## src/rtl/logic_level_receiver.sv

```systemverilog
// logic_level_receiver: turns a quantized analog node code into a clean logic
// level using high/low thresholds with hysteresis, glitch rejection over DELAY
// valid samples, an unknown state when the node dwells between thresholds,
// edge strobes, and the length of the level just left.
module logic_level_receiver #(
    parameter int W        = 8,
    parameter int THH      = 230,
    parameter int THL      = 25,
    parameter int DELAY    = 4,
    parameter int XTIMEOUT = 16,
    parameter int CW       = 16
) (
    input  logic          clk,
    input  logic          rst,
    input  logic [W-1:0]  vin,
    input  logic          vin_valid,
    output logic          dout,
    output logic          dx,
    output logic          rise,
    output logic          fall,
    output logic [CW-1:0] last_len,
    output logic          len_strobe
);

    // Counter widths only need to hold DELAY-1 and XTIMEOUT-1.
    localparam int TW = (DELAY > 1) ? $clog2(DELAY) : 1;
    localparam int MW = (XTIMEOUT > 1) ? $clog2(XTIMEOUT) : 1;

    localparam logic [W-1:0]  THH_C  = W'(THH);
    localparam logic [W-1:0]  THL_C  = W'(THL);
    localparam logic [TW-1:0] T_LAST = TW'(DELAY - 1);
    localparam logic [MW-1:0] M_LAST = MW'(XTIMEOUT - 1);

    // Reject parameter sets that make the hysteresis band meaningless.
    if (THL >= THH) begin : g_bad_thresholds
        $error("logic_level_receiver: THL must be below THH");
    end
    if (DELAY < 1 || XTIMEOUT < 1) begin : g_bad_counts
        $error("logic_level_receiver: DELAY and XTIMEOUT must be at least 1");
    end

    typedef enum logic [1:0] {
        ST_UNK,
        ST_LOW,
        ST_HIGH
    } state_t;

    state_t        state_q, state_d;
    logic [TW-1:0] tcnt_q, tcnt_d;
    logic          utgt_hi_q, utgt_hi_d;
    logic [MW-1:0] mcnt_q, mcnt_d;
    logic [CW-1:0] lcnt_q, lcnt_d;
    logic [CW-1:0] last_len_q, last_len_d;
    logic          dout_q, dout_d;
    logic          dx_q, dx_d;
    logic          rise_q, rise_d;
    logic          fall_q, fall_d;
    logic          len_strobe_q, len_strobe_d;

    logic is_hi, is_lo, is_mid;

    // Classify the current sample against the two thresholds.
    always_comb begin
        is_hi  = (vin >= THH_C);
        is_lo  = (vin <= THL_C);
        is_mid = !is_hi && !is_lo;
    end

    // Next-state logic: transition and dwell counters, level length, strobes.
    always_comb begin
        logic          hit;
        logic          fire_t;
        logic          fire_m;
        logic [TW-1:0] base;
        logic [CW-1:0] lcnt_inc;
        state_t        dest;

        state_d      = state_q;
        tcnt_d       = tcnt_q;
        utgt_hi_d    = utgt_hi_q;
        mcnt_d       = mcnt_q;
        lcnt_d       = lcnt_q;
        last_len_d   = last_len_q;
        rise_d       = 1'b0;
        fall_d       = 1'b0;
        len_strobe_d = 1'b0;
        hit          = 1'b0;
        fire_t       = 1'b0;
        fire_m       = 1'b0;
        base         = tcnt_q;
        dest         = state_q;
        lcnt_inc     = (&lcnt_q) ? lcnt_q : lcnt_q + 1'b1;

        if (vin_valid) begin
            unique case (state_q)
                ST_LOW: begin
                    hit  = is_hi;
                    dest = ST_HIGH;
                end
                ST_HIGH: begin
                    hit  = is_lo;
                    dest = ST_LOW;
                end
                default: begin
                    // A qualifying sample of the other class restarts the run.
                    hit  = is_hi || is_lo;
                    base = (utgt_hi_q == is_hi) ? tcnt_q : '0;
                    dest = is_hi ? ST_HIGH : ST_LOW;
                    if (hit) begin
                        utgt_hi_d = is_hi;
                    end
                end
            endcase

            if (hit) begin
                if (base == T_LAST) begin
                    fire_t = 1'b1;
                    tcnt_d = '0;
                end else begin
                    tcnt_d = base + 1'b1;
                end
            end else begin
                tcnt_d = '0;
            end

            if (state_q == ST_UNK || !is_mid) begin
                mcnt_d = '0;
            end else if (mcnt_q == M_LAST) begin
                fire_m = 1'b1;
                mcnt_d = '0;
            end else begin
                mcnt_d = mcnt_q + 1'b1;
            end

            // A completed transition takes priority over the dwell timeout.
            if (fire_t) begin
                state_d = dest;
                mcnt_d  = '0;
            end else if (fire_m) begin
                state_d = ST_UNK;
                tcnt_d  = '0;
            end

            if (state_d != state_q) begin
                last_len_d   = lcnt_inc;
                len_strobe_d = 1'b1;
                lcnt_d       = '0;
                rise_d       = (state_q == ST_LOW) && (state_d == ST_HIGH);
                fall_d       = (state_q == ST_HIGH) && (state_d == ST_LOW);
            end else begin
                lcnt_d = lcnt_inc;
            end
        end

        dout_d = (state_d == ST_HIGH);
        dx_d   = (state_d == ST_UNK);
    end

    // State and registered outputs; reset discards any partial counts.
    always_ff @(posedge clk or posedge rst) begin
        if (rst) begin
            state_q      <= ST_UNK;
            tcnt_q       <= '0;
            utgt_hi_q    <= 1'b0;
            mcnt_q       <= '0;
            lcnt_q       <= '0;
            last_len_q   <= '0;
            dout_q       <= 1'b0;
            dx_q         <= 1'b1;
            rise_q       <= 1'b0;
            fall_q       <= 1'b0;
            len_strobe_q <= 1'b0;
        end else begin
            state_q      <= state_d;
            tcnt_q       <= tcnt_d;
            utgt_hi_q    <= utgt_hi_d;
            mcnt_q       <= mcnt_d;
            lcnt_q       <= lcnt_d;
            last_len_q   <= last_len_d;
            dout_q       <= dout_d;
            dx_q         <= dx_d;
            rise_q       <= rise_d;
            fall_q       <= fall_d;
            len_strobe_q <= len_strobe_d;
        end
    end

    assign dout       = dout_q;
    assign dx         = dx_q;
    assign rise       = rise_q;
    assign fall       = fall_q;
    assign last_len   = last_len_q;
    assign len_strobe = len_strobe_q;

endmodule

```

## config.mk

```make
export PLATFORM = ihp-sg13g2
export DESIGN_NAME = logic_level_receiver
export DESIGN_NICKNAME = d
export VERILOG_FILES = /design/src/rtl/logic_level_receiver.sv
export SDC_FILE = /design/constraint.sdc
export NUM_CORES = 1
export LEC_CHECK = 0
export BUFFER_PORTS_ARGS = -buffer_cell sg13g2_buf_2
export CAP_MARGIN = 0
export CELL_PAD_IN_SITES_DETAIL_PLACEMENT = 0
export CELL_PAD_IN_SITES_GLOBAL_PLACEMENT = 1
export CORE_MARGIN = 20
export CORE_UTILIZATION = 47
export DETAILED_ROUTE_END_ITERATION = 10
export PLACE_DENSITY_LB_ADDON = 0.15
export SYNTH_ARGS = -nofsm -noshare
export SYNTH_HDL_FRONTEND = slang
export SYNTH_SLANG_ARGS = --single-unit
```

## constraint.sdc

```tcl
create_clock -name clk -period 1.55 [get_ports clk]
set_input_delay 0.0775 -clock clk [delete_from_list [all_inputs] [get_ports clk]]
set_output_delay 0.0775 -clock clk [all_outputs]
set_load 0.005 [all_outputs]
```

== Word level (Yosys, flattened, before mapping) ==
Index checks and enable logic that the tools add are counted.

* Output and inout bits: 21
* Register bits after elaboration: 46

* Order comparisons: 2
* Muxes and demuxes: 32
* Bitwise gates (word level): 1
* Reductions and logical operators: 14
* Equal/unequal tests: 9
* Add/sub/neg operators: 3

{| class="wikitable"
|+ Operators with widths
! cell !! count
|-
| 16-bit two-way mux || 2
|-
| 2-bit two-way mux || 12
|-
| 16-bit by 1-bit adder with 16-bit output, second input constant || 1
|-
| 16-bit AND reduction || 1
|-
| 1-bit two-way mux || 13
|-
| 4-bit two-way mux || 3
|-
| 2-bit equality test, second input constant || 4
|-
| 8-bit greater-or-equal comparator, second input constant || 1
|-
| 8-bit by 5-bit <= comparator with 1-bit output, second input constant || 1
|-
| 4-bit by 1-bit adder with 4-bit output, second input constant || 1
|-
| 2-bit by 1-bit equality test with 1-bit output, second input constant || 2
|-
| 4-bit equality test, second input constant || 1
|-
| 2-bit logical NOT || 2
|-
| 2-bit case mux with 2 select lines || 1
|-
| 1-bit logical AND || 3
|-
| 1-bit logical NOT || 3
|-
| 3-bit AND reduction || 1
|-
| 2-bit by 1-bit adder with 2-bit output, second input constant || 1
|-
| 1-bit logical OR || 2
|-
| 2-bit inequality test || 1
|-
| 1-bit case mux with 2 select lines || 1
|-
| 2-bit AND reduction || 1
|-
| 2-bit OR reduction || 1
|-
| 1-bit equality test || 1
|-
| 1-bit inverter || 1
|}

== Depth between registers and ports, before layout ==
Gate-level depths: netlist (run 1).

* Word-level depth: 15
* Depth in mapped cells: 8
* Gate-level depth less buffers: 7

== Worst setup path after synthesis (run 1) ==
No wires, ideal clock.

* Kind: flip-flop to flip-flop
* Start point: register lcnt_q[0]
* End point: register last_len_q[14] (netlist: last_len[14])
* Period minus slack after synthesis: 1.426 ns
* Path slack: 0.124 ns
* Buffers on the path: 1
* Library setup time: 0.122 ns
* Arrival time: 1.304 ns
* Cell stages (with the launch flop): 8
* Path through: dfrbpq_1 -> nand4_1 -> nor4_2 -> and2_2 -> and3_1 -> buf_8 -> mux2_1 -> mux2_1

* Cells in the longest elaborated chain, start to end: 2
* Elaborated cells between the ends (all ways): 3
* Classes of those cells: add/sub (1); mux (1); reduce/logical (1)

{| class="wikitable"
|+ Ends and longest elaborated chain
! item !! RTL line !! source
|-
| start, declared || 52 || <nowiki>logic [CW-1:0] lcnt_q, lcnt_d;</nowiki>
|-
| start signal, assigned || 178 || <nowiki>lcnt_q <= lcnt_d;</nowiki>
|-
| 16-bit by 1-bit adder with 16-bit output or 16-bit AND reduction (tied branches) || 92 || <nowiki>lcnt_inc = (&lcnt_q) ? lcnt_q : lcnt_q + 1'b1;</nowiki>
|-
| 16-bit two-way mux (*) || 92 ||
|-
| end signal, assigned || 179 || <nowiki>last_len_q <= last_len_d;</nowiki>
|-
| end, declared || 53 || <nowiki>logic [CW-1:0] last_len_q, last_len_d;</nowiki>
|}

Every way passes the cells marked *; elsewhere a longest branch is shown, timed or not.
A chain may end at the register's enable or synchronous reset.

== Worst setup path after layout (run 1) ==
* Start point: register lcnt_q[2]
* End point: register last_len_q[14] (netlist: last_len[14])

The elaborated chain is that of the path after synthesis.

==> results of run 1 <==
-- cells in the mapped netlist, drive strengths merged --
cell | n | area, um2
buf | 11 | 131
dfrbpq | 46 | 2250
nor2 | 19 | 142
inv | 12 | 70.8
nor3 | 11 | 107
nand3 | 11 | 99.8
or3 | 1 | 12.7
and4 | 4 | 58.1
or2 | 3 | 27.2
nand3b | 3 | 38.1
a21oi | 19 | 178
a22oi | 4 | 43.4
nand4 | 4 | 43.5
xnor2 | 5 | 72.6
mux2 | 17 | 308
and2 | 11 | 102
nand2 | 25 | 185
nor2b | 3 | 27.2
nand2b | 3 | 27.2
and3 | 4 | 50.8
xor2 | 6 | 87.1
nor4 | 3 | 54.4
a221oi | 6 | 87.1
a21o | 13 | 165
o21ai | 14 | 127
-- registers in the layout, summed over array words and instances (netlist names) --
register	cells
last_len	16
dx	1
tcnt_q	2
lcnt_q	16
mcnt_q	4
len_strobe	1
fall	1
utgt_hi_q	1
dout	1
rise	1
state_q	2
-- worst max-delay path, cell delays in order, from the launching register on --
cell             delay, ns
sg13g2_dfrbpq_1       0.21
sg13g2_nand4_1        0.17
sg13g2_nor4_2         0.22
sg13g2_and2_2         0.19
sg13g2_and3_1         0.20
sg13g2_mux2_1         0.19
sg13g2_mux2_1         0.11
-- layout make-up --
type | instances | share of cell area, %
inverters | 12 | 1.41
clock inverters | 2 | 0.217
clock buffers | 9 | 2.61
multi-input cells | 189 | 40.8
flip-flops and latches | 46 | 45.0
repair buffers | 59 | 9.96
-- stage by stage --
step	total power [mW]	hold WS (ns)	setup slack [ns]	util, %	cells
floorplan	2.10	0.233	0.124	-	258
global placement	2.23	0.300	0.133	52.8	306
detailed placement	2.24	0.302	0.133	52.8	306
CTS	2.70	0.0823	0.121	54.4	317
global route	2.79	0.0957	0.0206	54.4	317
finish	2.67	0.0821	0.141	54.4	317
-- worst max path at each step --
stage / from / to / slack, ns / depth (start not counted)
after CTS: lcnt_q[3] / last_len[14] / 0.12 / 6
after global routing: state_q[1] / last_len[4] / 0.02 / 8
final: lcnt_q[2] / last_len[14] / 0.14 / 6
after detailed placement: lcnt_q[2] / last_len[14] / 0.13 / 6
after global placement: state_q[1] / last_len[4] / 0.13 / 8
after floorplan: lcnt_q[0] / last_len[14] / 0.12 / 7
-- kinds of logic (layout without fill, tap and decap cells) --
| group | count (synthesis) | after routing | synth area share, % |
|---|---|---|---|
| buffers and inverters | 23 | 82 | 4.48 |
| XOR/XNOR | 11 | 11 | 3.55 |
| flip-flops | 46 | 46 | 50.1 |
| AND/OR/NAND/NOR | 105 | 105 | 21.7 |
| AO/OA/AOI/OAI | 56 | 56 | 13.3 |
| multiplexers | 17 | 17 | 6.86 |
-- per-layer routing --
layer	wire length, um	GRT usage (%)
Metal5	0	0
Metal4	36	0
Metal3	3470	9.13
Metal2	3740	13.1
-- power by group --
group	internal (mW)	total, mW	switching (mW)
sequential	1.81	1.87	0.0582
combinational	0.172	0.346	0.174
clock	0.217	0.461	0.244
total	2.20	2.67	0.476
==> metrics.txt, run 1 <==
total of cells resized after clock tree synthesis=0; worst slew margin relative to its limit=roughly nine tenths; pin count of the biggest net entering global routing=9; number of register bits inferred by synthesis=46; total congestion overflow after global routing=0; Final Net Count=about 330; R2R cell count=6; Register Area=between 2000 and 2500 um2; measured slew at the worst slew-check pin=0.216 ns; cell at the root of the clock tree=sg13g2_buf_4; capture endpoint of the worst hold path=lcnt_q[0]; worst vdd ir=~0.0064 V; post-route minimum period=1.41 ns; IO Port Bufs=30; global-route usage over all layers=about 5.5%; worst setup path class=flip-flop to flip-flop; Post CTS Setup Buffer Count=0; number of cells produced by synthesis=roughly 260; Critical Path Start Type=flip-flop; row count=25; pins over their fanout limit=0; count of inserted antenna diode cells=0; worst hold path startpoint=vin_valid; final instance area=roughly 5000 um2; Reg clk slew, reported paths=approximately 0.040 ns; number of buffers added by the clock tree synthesis step=9; number of global-route vias before repair=around 2100; effective utilization at floorplan=48.8%; antenna violations before repair=0; number of instances on the worst hold path=3; footprint of the multi-input gates=2040 um2; commonest cells after routing, fill and taps aside=sg13g2_dfrbpq_1, sg13g2_buf_2, sg13g2_nand2_1; fmax=slightly above 700 MHz; Synth Net Count=roughly 270; placement-stage cell area=around 5000 um2; max-slew violations=0; Max-cap violations=0; 1st-iter DRT viols=between 70 and 80; P&R area growth vs syn=11.3%; Well-Tap Cells=0; number of distinct library cells after synthesis=35; ratio of routed vias to standard cells=between 6 and 7; yosys synthesis warning count=1; global-route wire length before repair=about 12000 um; cell area after technology mapping=around 4500 um2; status=completed; class of the tightest hold or removal check=primary input to flip-flop; total power per unit cell area=534 nW/um2; Reg-to-Reg Start=lcnt_q[2]; average wire length per cell after detail routing=~23 um; clock tree from TritonCTS=built; final WL=7250 um; area of the placeable core=roughly 9200 um2; CTS sink count=46; total die area=19000 um2; setup skew after layout=between 0.004 and 0.005 ns; total leakage power=between 200 and 300 nW; via count=1914; required time of the critical path=1.66 ns; total count of hold-check failures in the final report=0; setup-violating endpoint count in the final report=0; number of hold buffers added after cts=0; fraction of layout instances using a drive strength above 1=~17%; count of unresolved DRC violations after routing=0; Register-to-Register Setup Slack=between 0.1 and 0.15 ns; portion of the post-synthesis area used by sequential elements=about half; most common cell after layout, fill and taps aside=sg13g2_dfrbpq_1; count of nets left with antenna violations after detail routing=0; mean instance size in the synthesized netlist=17.4 um2; first-pass iteration count of the detailed router=4; die extent in y=roughly 140 um; buffer levels on the longest clock path=2; critical path endpoint category=flip-flop; Critical R2R Capture=last_len[14]; accumulated negative setup slack=0 ns; data arrival time of the critical path=between 1.5 and 2 ns; Final HPWL DP=~5600 um; total of fill cells in the finished design=~530; depth of the CTS H-tree=3; final RePlAce weighted congestion=0.515; unrepaired setup endpoints after global routing=false; die width=between 100 and 150 um; period utilization=90.9%; clock latency reported for the late side of the worst-skew pair=roughly 0.23 ns; CP Max Fanout=6; # IOs=32
Power figures use the tool's default switching activity.
==> run 2: changes to the inputs <==
--- a/config.mk
+++ b/config.mk
@@ -13,6 +13,7 @@
 export CORE_UTILIZATION = 47
 export DETAILED_ROUTE_END_ITERATION = 10
 export PLACE_DENSITY_LB_ADDON = 0.15
+export SETUP_SLACK_MARGIN = 0.3
 export SYNTH_ARGS = -nofsm -noshare
 export SYNTH_HDL_FRONTEND = slang
 export SYNTH_SLANG_ARGS = --single-unit
==> constraint.sdc (replaced) <==
create_clock -name clk -period 1.55 [get_ports clk]
set_input_delay 0.31 -clock clk [delete_from_list [all_inputs] [get_ports clk]]
set_output_delay 0.31 -clock clk [all_outputs]
set_load 0.005 [all_outputs]
==> metrics.txt, run 2 (synthesis results as in run 1) <==
global-route usage over all layers=under 10%; die extent in y=between 100 and 150 um; final instance area=5720 um2; accumulated negative setup slack=0 ns; worst slew margin relative to its limit=roughly nine tenths; Final HPWL DP=about 5700 um; first-pass iteration count of the detailed router=4; placement-stage cell area=between 4000 and 5000 um2; period utilization=84.3%; area of the placeable core=~9200 um2; total leakage power=about 250 nW; fmax=between 700 and 800 MHz; status=completed; required time of the critical path=about 1.7 ns; Reg-to-Reg Start=mcnt_q[1]; worst vdd ir=about 0.0038 V; CP Max Fanout=7; effective utilization at floorplan=48.8%; total power per unit cell area=roughly 480 nW/um2; CTS sink count=46; ratio of routed vias to standard cells=about 6.1; Max-cap violations=0; class of the tightest hold or removal check=flip-flop to flip-flop; data arrival time of the critical path=between 1 and 1.5 ns; most common cell after layout, fill and taps aside=sg13g2_buf_1; average wire length per cell after detail routing=about 23 um; Reg clk slew, reported paths=around 0.050 ns; worst setup path class=flip-flop to flip-flop; count of unresolved DRC violations after routing=0; Setup crit start=mcnt_q[1]; worst hold path startpoint=last_len[13]; pins over their fanout limit=0; # IOs=32; commonest cells after routing, fill and taps aside=sg13g2_buf_1, sg13g2_dfrbpq_1, sg13g2_buf_2; post-route minimum period=between 1 and 1.5 ns; die width=around 140 um; Critical Path Start Type=flip-flop; global-route wire length before repair=between 10000 and 15000 um; via count=2179; total count of hold-check failures in the final report=0; 1st-iter DRT viols=110; cell at the root of the clock tree=sg13g2_buf_4; clock latency reported for the late side of the worst-skew pair=around 0.23 ns; row count=25; number of buffers added by the clock tree synthesis step=9; antenna violations before repair=0; count of nets left with antenna violations after detail routing=0; number of hold buffers added after cts=0; buffer levels on the longest clock path=2; number of global-route vias before repair=~2200; pin count of the biggest net entering global routing=9; setup skew after layout=approximately 0.0061 ns; final WL=8330 um; total congestion overflow after global routing=0; IO Port Bufs=30; setup-violating endpoint count in the final report=0; Well-Tap Cells=0; max-slew violations=0; total die area=19000 um2; depth of the CTS H-tree=3; Final Net Count=roughly 370; clock tree from TritonCTS=built; final RePlAce weighted congestion=a little over 0.5; P&R area growth vs syn=27.2%; critical path endpoint category=flip-flop; count of inserted antenna diode cells=0; fraction of layout instances using a drive strength above 1=between 20% and 30%; unrepaired setup endpoints after global routing=true; measured slew at the worst slew-check pin=between 0.2 and 0.25 ns
[run 2: cell type report]
| type | count | area (um2) |
|---|---|---|
| clock inverter | 2 | 10.9 |
| fill | 478 | 3490 |
| inverter | 12 | 79.8 |
| sequential | 46 | 2270 |
| clock buffer | 9 | 131 |
| multi-input combinational | 189 | 2110 |
| timing repair buffer | 102 | 1120 |
[run 2: worst max-delay path, cell delays in order, from the launching register on]
cell and delay [ns]:
sg13g2_dfrbpq_2 0.21, sg13g2_and4_1 0.19, sg13g2_and2_1 0.10, sg13g2_a221oi_1 0.07
sg13g2_a22oi_1 0.16, sg13g2_nand2_2 0.13, sg13g2_inv_8 0.09, sg13g2_buf_16 0.10
sg13g2_mux2_1 0.16
[run 2: path summary, 6_finish.rpt]
kind                       slack [ns]            to  cells past startpoint
setup / recovery                 0.24   last_len[6]                      8
hold / removal                   0.32  last_len[13]                      1
setup reg to reg                 0.24   last_len[6]                      8
hold reg to reg                  0.32  last_len[13]                      1
max in group asynchronous        0.84     mcnt_q[0]                      4
min in group asynchronous        0.36     lcnt_q[8]                      2
[run 2: power by group]
group | total, mW | internal [mW] | switching [mW]
clock | 0.474 | 0.217 | 0.257
sequential | 1.87 | 1.81 | 0.0541
combinational | 0.424 | 0.223 | 0.202
total | 2.77 | 2.25 | 0.513
[run 2: through the flow]
stage | hold WS (ns) | worst slack (ns) | total power, mW | util (%) | std cells
detailed placement | 0.308 | 0.00610 | 2.24 | 53.3 | 310
CTS | 0.322 | 0.239 | 2.74 | 57.6 | 342
floorplan | 0.284 | 0.0417 | 2.10 | - | 258
global placement | 0.303 | 0.00767 | 2.23 | 53.3 | 310
finish | 0.319 | 0.243 | 2.77 | 62.1 | 360
global route | 0.329 | 0.163 | 2.88 | 62.1 | 360
[run 2: per-layer routing]
layer | vias up | GRT usage (%) | wire length (um)
Metal5 | - | 0 | 0
Metal4 | 0 | 0.0736 | 121
Metal3 | 34 | 9.48 | 3680
Metal2 | 991 | 14.8 | 4520
Metal1 | 1154 | - | -
[run 2: repair_timing]
item                       in CTS  in global routing
setup endpoints to repair      30                 33
setup buffers                  21                 18
pin swaps                      13                 23
resized for setup              22                 32
==> run 3: changes to the inputs <==
--- a/config.mk
+++ b/config.mk
@@ -10,7 +10,7 @@
 export CELL_PAD_IN_SITES_DETAIL_PLACEMENT = 0
 export CELL_PAD_IN_SITES_GLOBAL_PLACEMENT = 1
 export CORE_MARGIN = 20
-export CORE_UTILIZATION = 47
+export CORE_UTILIZATION = 42
 export DETAILED_ROUTE_END_ITERATION = 10
 export PLACE_DENSITY_LB_ADDON = 0.15
 export SETUP_SLACK_MARGIN = 0.3
==> constraint.sdc (replaced) <==
create_clock -name clk -period 1.1 [get_ports clk]
set_input_delay 0.22 -clock clk [delete_from_list [all_inputs] [get_ports clk]]
set_output_delay 0.22 -clock clk [all_outputs]
set_load 0.005 [all_outputs]
==> metrics.txt, run 3 (synthesis results as in run 1) <==
area of the placeable core=about 10000 um2; effective utilization at floorplan=~44%; number of hold buffers added after cts=0; first-pass iteration count of the detailed router=4; average wire length per cell after detail routing=about 22 um; count of nets left with antenna violations after detail routing=0; status=finished with violations; measured slew at the worst slew-check pin=between 0.2 and 0.25 ns; buffer levels on the longest clock path=2; count of inserted antenna diode cells=0; die extent in y=around 140 um; chain of cells forming the critical path=nand4_1, nor4_2, buf_2, nand3b_1, buf_4, and3_1, buf_1, nor3_2; CTS sink count=46; Setup crit start=lcnt_q[3]; via count=roughly 2300; CP Max Fanout=5; Critical Path Start Type=flip-flop; max-slew violations=0; setup slack of the critical path after layout=-0.161 ns; die width=around 140 um; worst vdd ir=around 0.0057 V; required time of the critical path=approximately 1.2 ns; clock latency reported for the late side of the worst-skew pair=~0.23 ns; ratio of routed vias to standard cells=approximately 5.6; data arrival time of the critical path=1.37 ns; clock tree from TritonCTS=built; fraction of layout instances using a drive strength above 1=approximately 30%; Metal4 routed wirelength=around 210 um; Final HPWL DP=~6700 um; Well-Tap Cells=0; # placed instances=370; Reg-to-Reg Start=lcnt_q[3]; total count of hold-check failures in the final report=0; number of buffers added by the clock tree synthesis step=9; delay of the slowest cell on the worst path=0.19 ns; most common cell after layout, fill and taps aside=sg13g2_buf_1; post-route minimum period=roughly 1.3 ns; final RePlAce weighted congestion=around 0.47; worst slew margin relative to its limit=between 90% and 100%; commonest cells after routing, fill and taps aside=sg13g2_buf_1, sg13g2_buf_2, sg13g2_dfrbpq_1; placement-stage cell area=approximately 5500 um2; number of global-route vias before repair=around 2300; # IOs=32; pin count of the biggest net entering global routing=9; total congestion overflow after global routing=0; P&R area growth vs syn=39.7%; Final Net Count=between 400 and 500; final instance area=6280 um2; IO Port Bufs=30; class of the tightest hold or removal check=primary input to flip-flop; depth of the CTS H-tree=3; setup-violating endpoint count in the final report=36; period utilization=115%; row count=26; violated checks=negative setup slack; total leakage power=between 200 and 300 nW; total routed wire length on the Metal2 layer=5110 um; total power per unit cell area=639 nW/um2; Reg clk slew, reported paths=around 0.050 ns; critical path's slowest cell=sg13g2_dfrbpq_2; total die area=slightly above 20000 um2; antenna violations before repair=0; global-route usage over all layers=6.07%; fraction of the core area covered by cells at the end of the flow=slightly above 60%; cell at the root of the clock tree=sg13g2_buf_4; setup skew after layout=0.0124 ns; count of unresolved DRC violations after routing=0; global-route wire length before repair=~14000 um; routed length on Metal3=3970 um; worst hold path startpoint=vin_valid; worst setup path class=flip-flop to flip-flop; fmax=793 MHz; unrepaired setup endpoints after global routing=true; final WL=between 9000 and 10000 um; 1st-iter DRT viols=roughly 110; final cell count without fillers=413; pins over their fanout limit=0; critical path endpoint category=flip-flop; Max-cap violations=0
run 3: cell count changes in the layout (fill, tap and decap cells not counted), sizes merged:
cell	change
buf	+53
run 3: per-layer routing:
layer	up-vias	global-route usage, %	part of all wire [%]
Metal1	1255	-	-
Metal2	1019	15.4	55
Metal3	32	9.55	43
Metal4	0	0	2.3
Metal5	-	0	0
run 3: path summary, 6_finish.rpt:
path | endpoint | slack, ns | depth (start not counted)
hold / removal | mcnt_q[1] | 0.28 | 4
setup reg to reg | lcnt_q[9] | -0.16 | 8
hold reg to reg | last_len[12] | 0.32 | 1
min in group asynchronous | lcnt_q[1] | 0.33 | 3
max in group asynchronous | lcnt_q[14] | 0.54 | 4
setup / recovery | lcnt_q[9] | -0.16 | 8
run 3: layout make-up:
cell class,instances,area (um2)
Multi-Input combinational cell,189,2180
Sequential cell,46,2260
Clock inverter,2,10.9
Timing Repair Buffer,150,1590
Fill cell,533,3860
Inverter,12,78.0
Clock buffer,14,167
run 3: through the flow:
step           worst slack, ns  hold slack, ns  setup TNS, ns  power, mW
3_5_place_dp            -0.276           0.308          -8.36       3.24
2_1_floorplan           -0.318           0.284          -8.21       2.97
6_report                -0.161           0.277          -4.51       4.02
5_1_grt                 -0.256           0.260          -7.89       4.19
3_3_place_gp            -0.248           0.306          -7.47       3.23
4_1_cts                 -0.177           0.255          -4.69       4.00
run 3: report_power, final:
part | switching (mW) | internal (mW)
Clock | 0.396 | 0.358
Sequential | 0.0677 | 2.55
Combinational | 0.307 | 0.337
Total | 0.770 | 3.25
run 3: repair_timing:
action	in CTS	in global routing
resized for setup	28	41
setup buffers	10	17
hold endpoints to repair	0	0
pin swaps	19	21
endpoints found under the setup margin	45	46
run 3: worst max-delay path: cells and delay by family (launching register included):
| family | cells | cell delay (ns) |
|---|---|---|
| simple gates | 5 | 0.61 |
| buf+inv | 3 | 0.34 |
| flops | 1 | 0.19 |
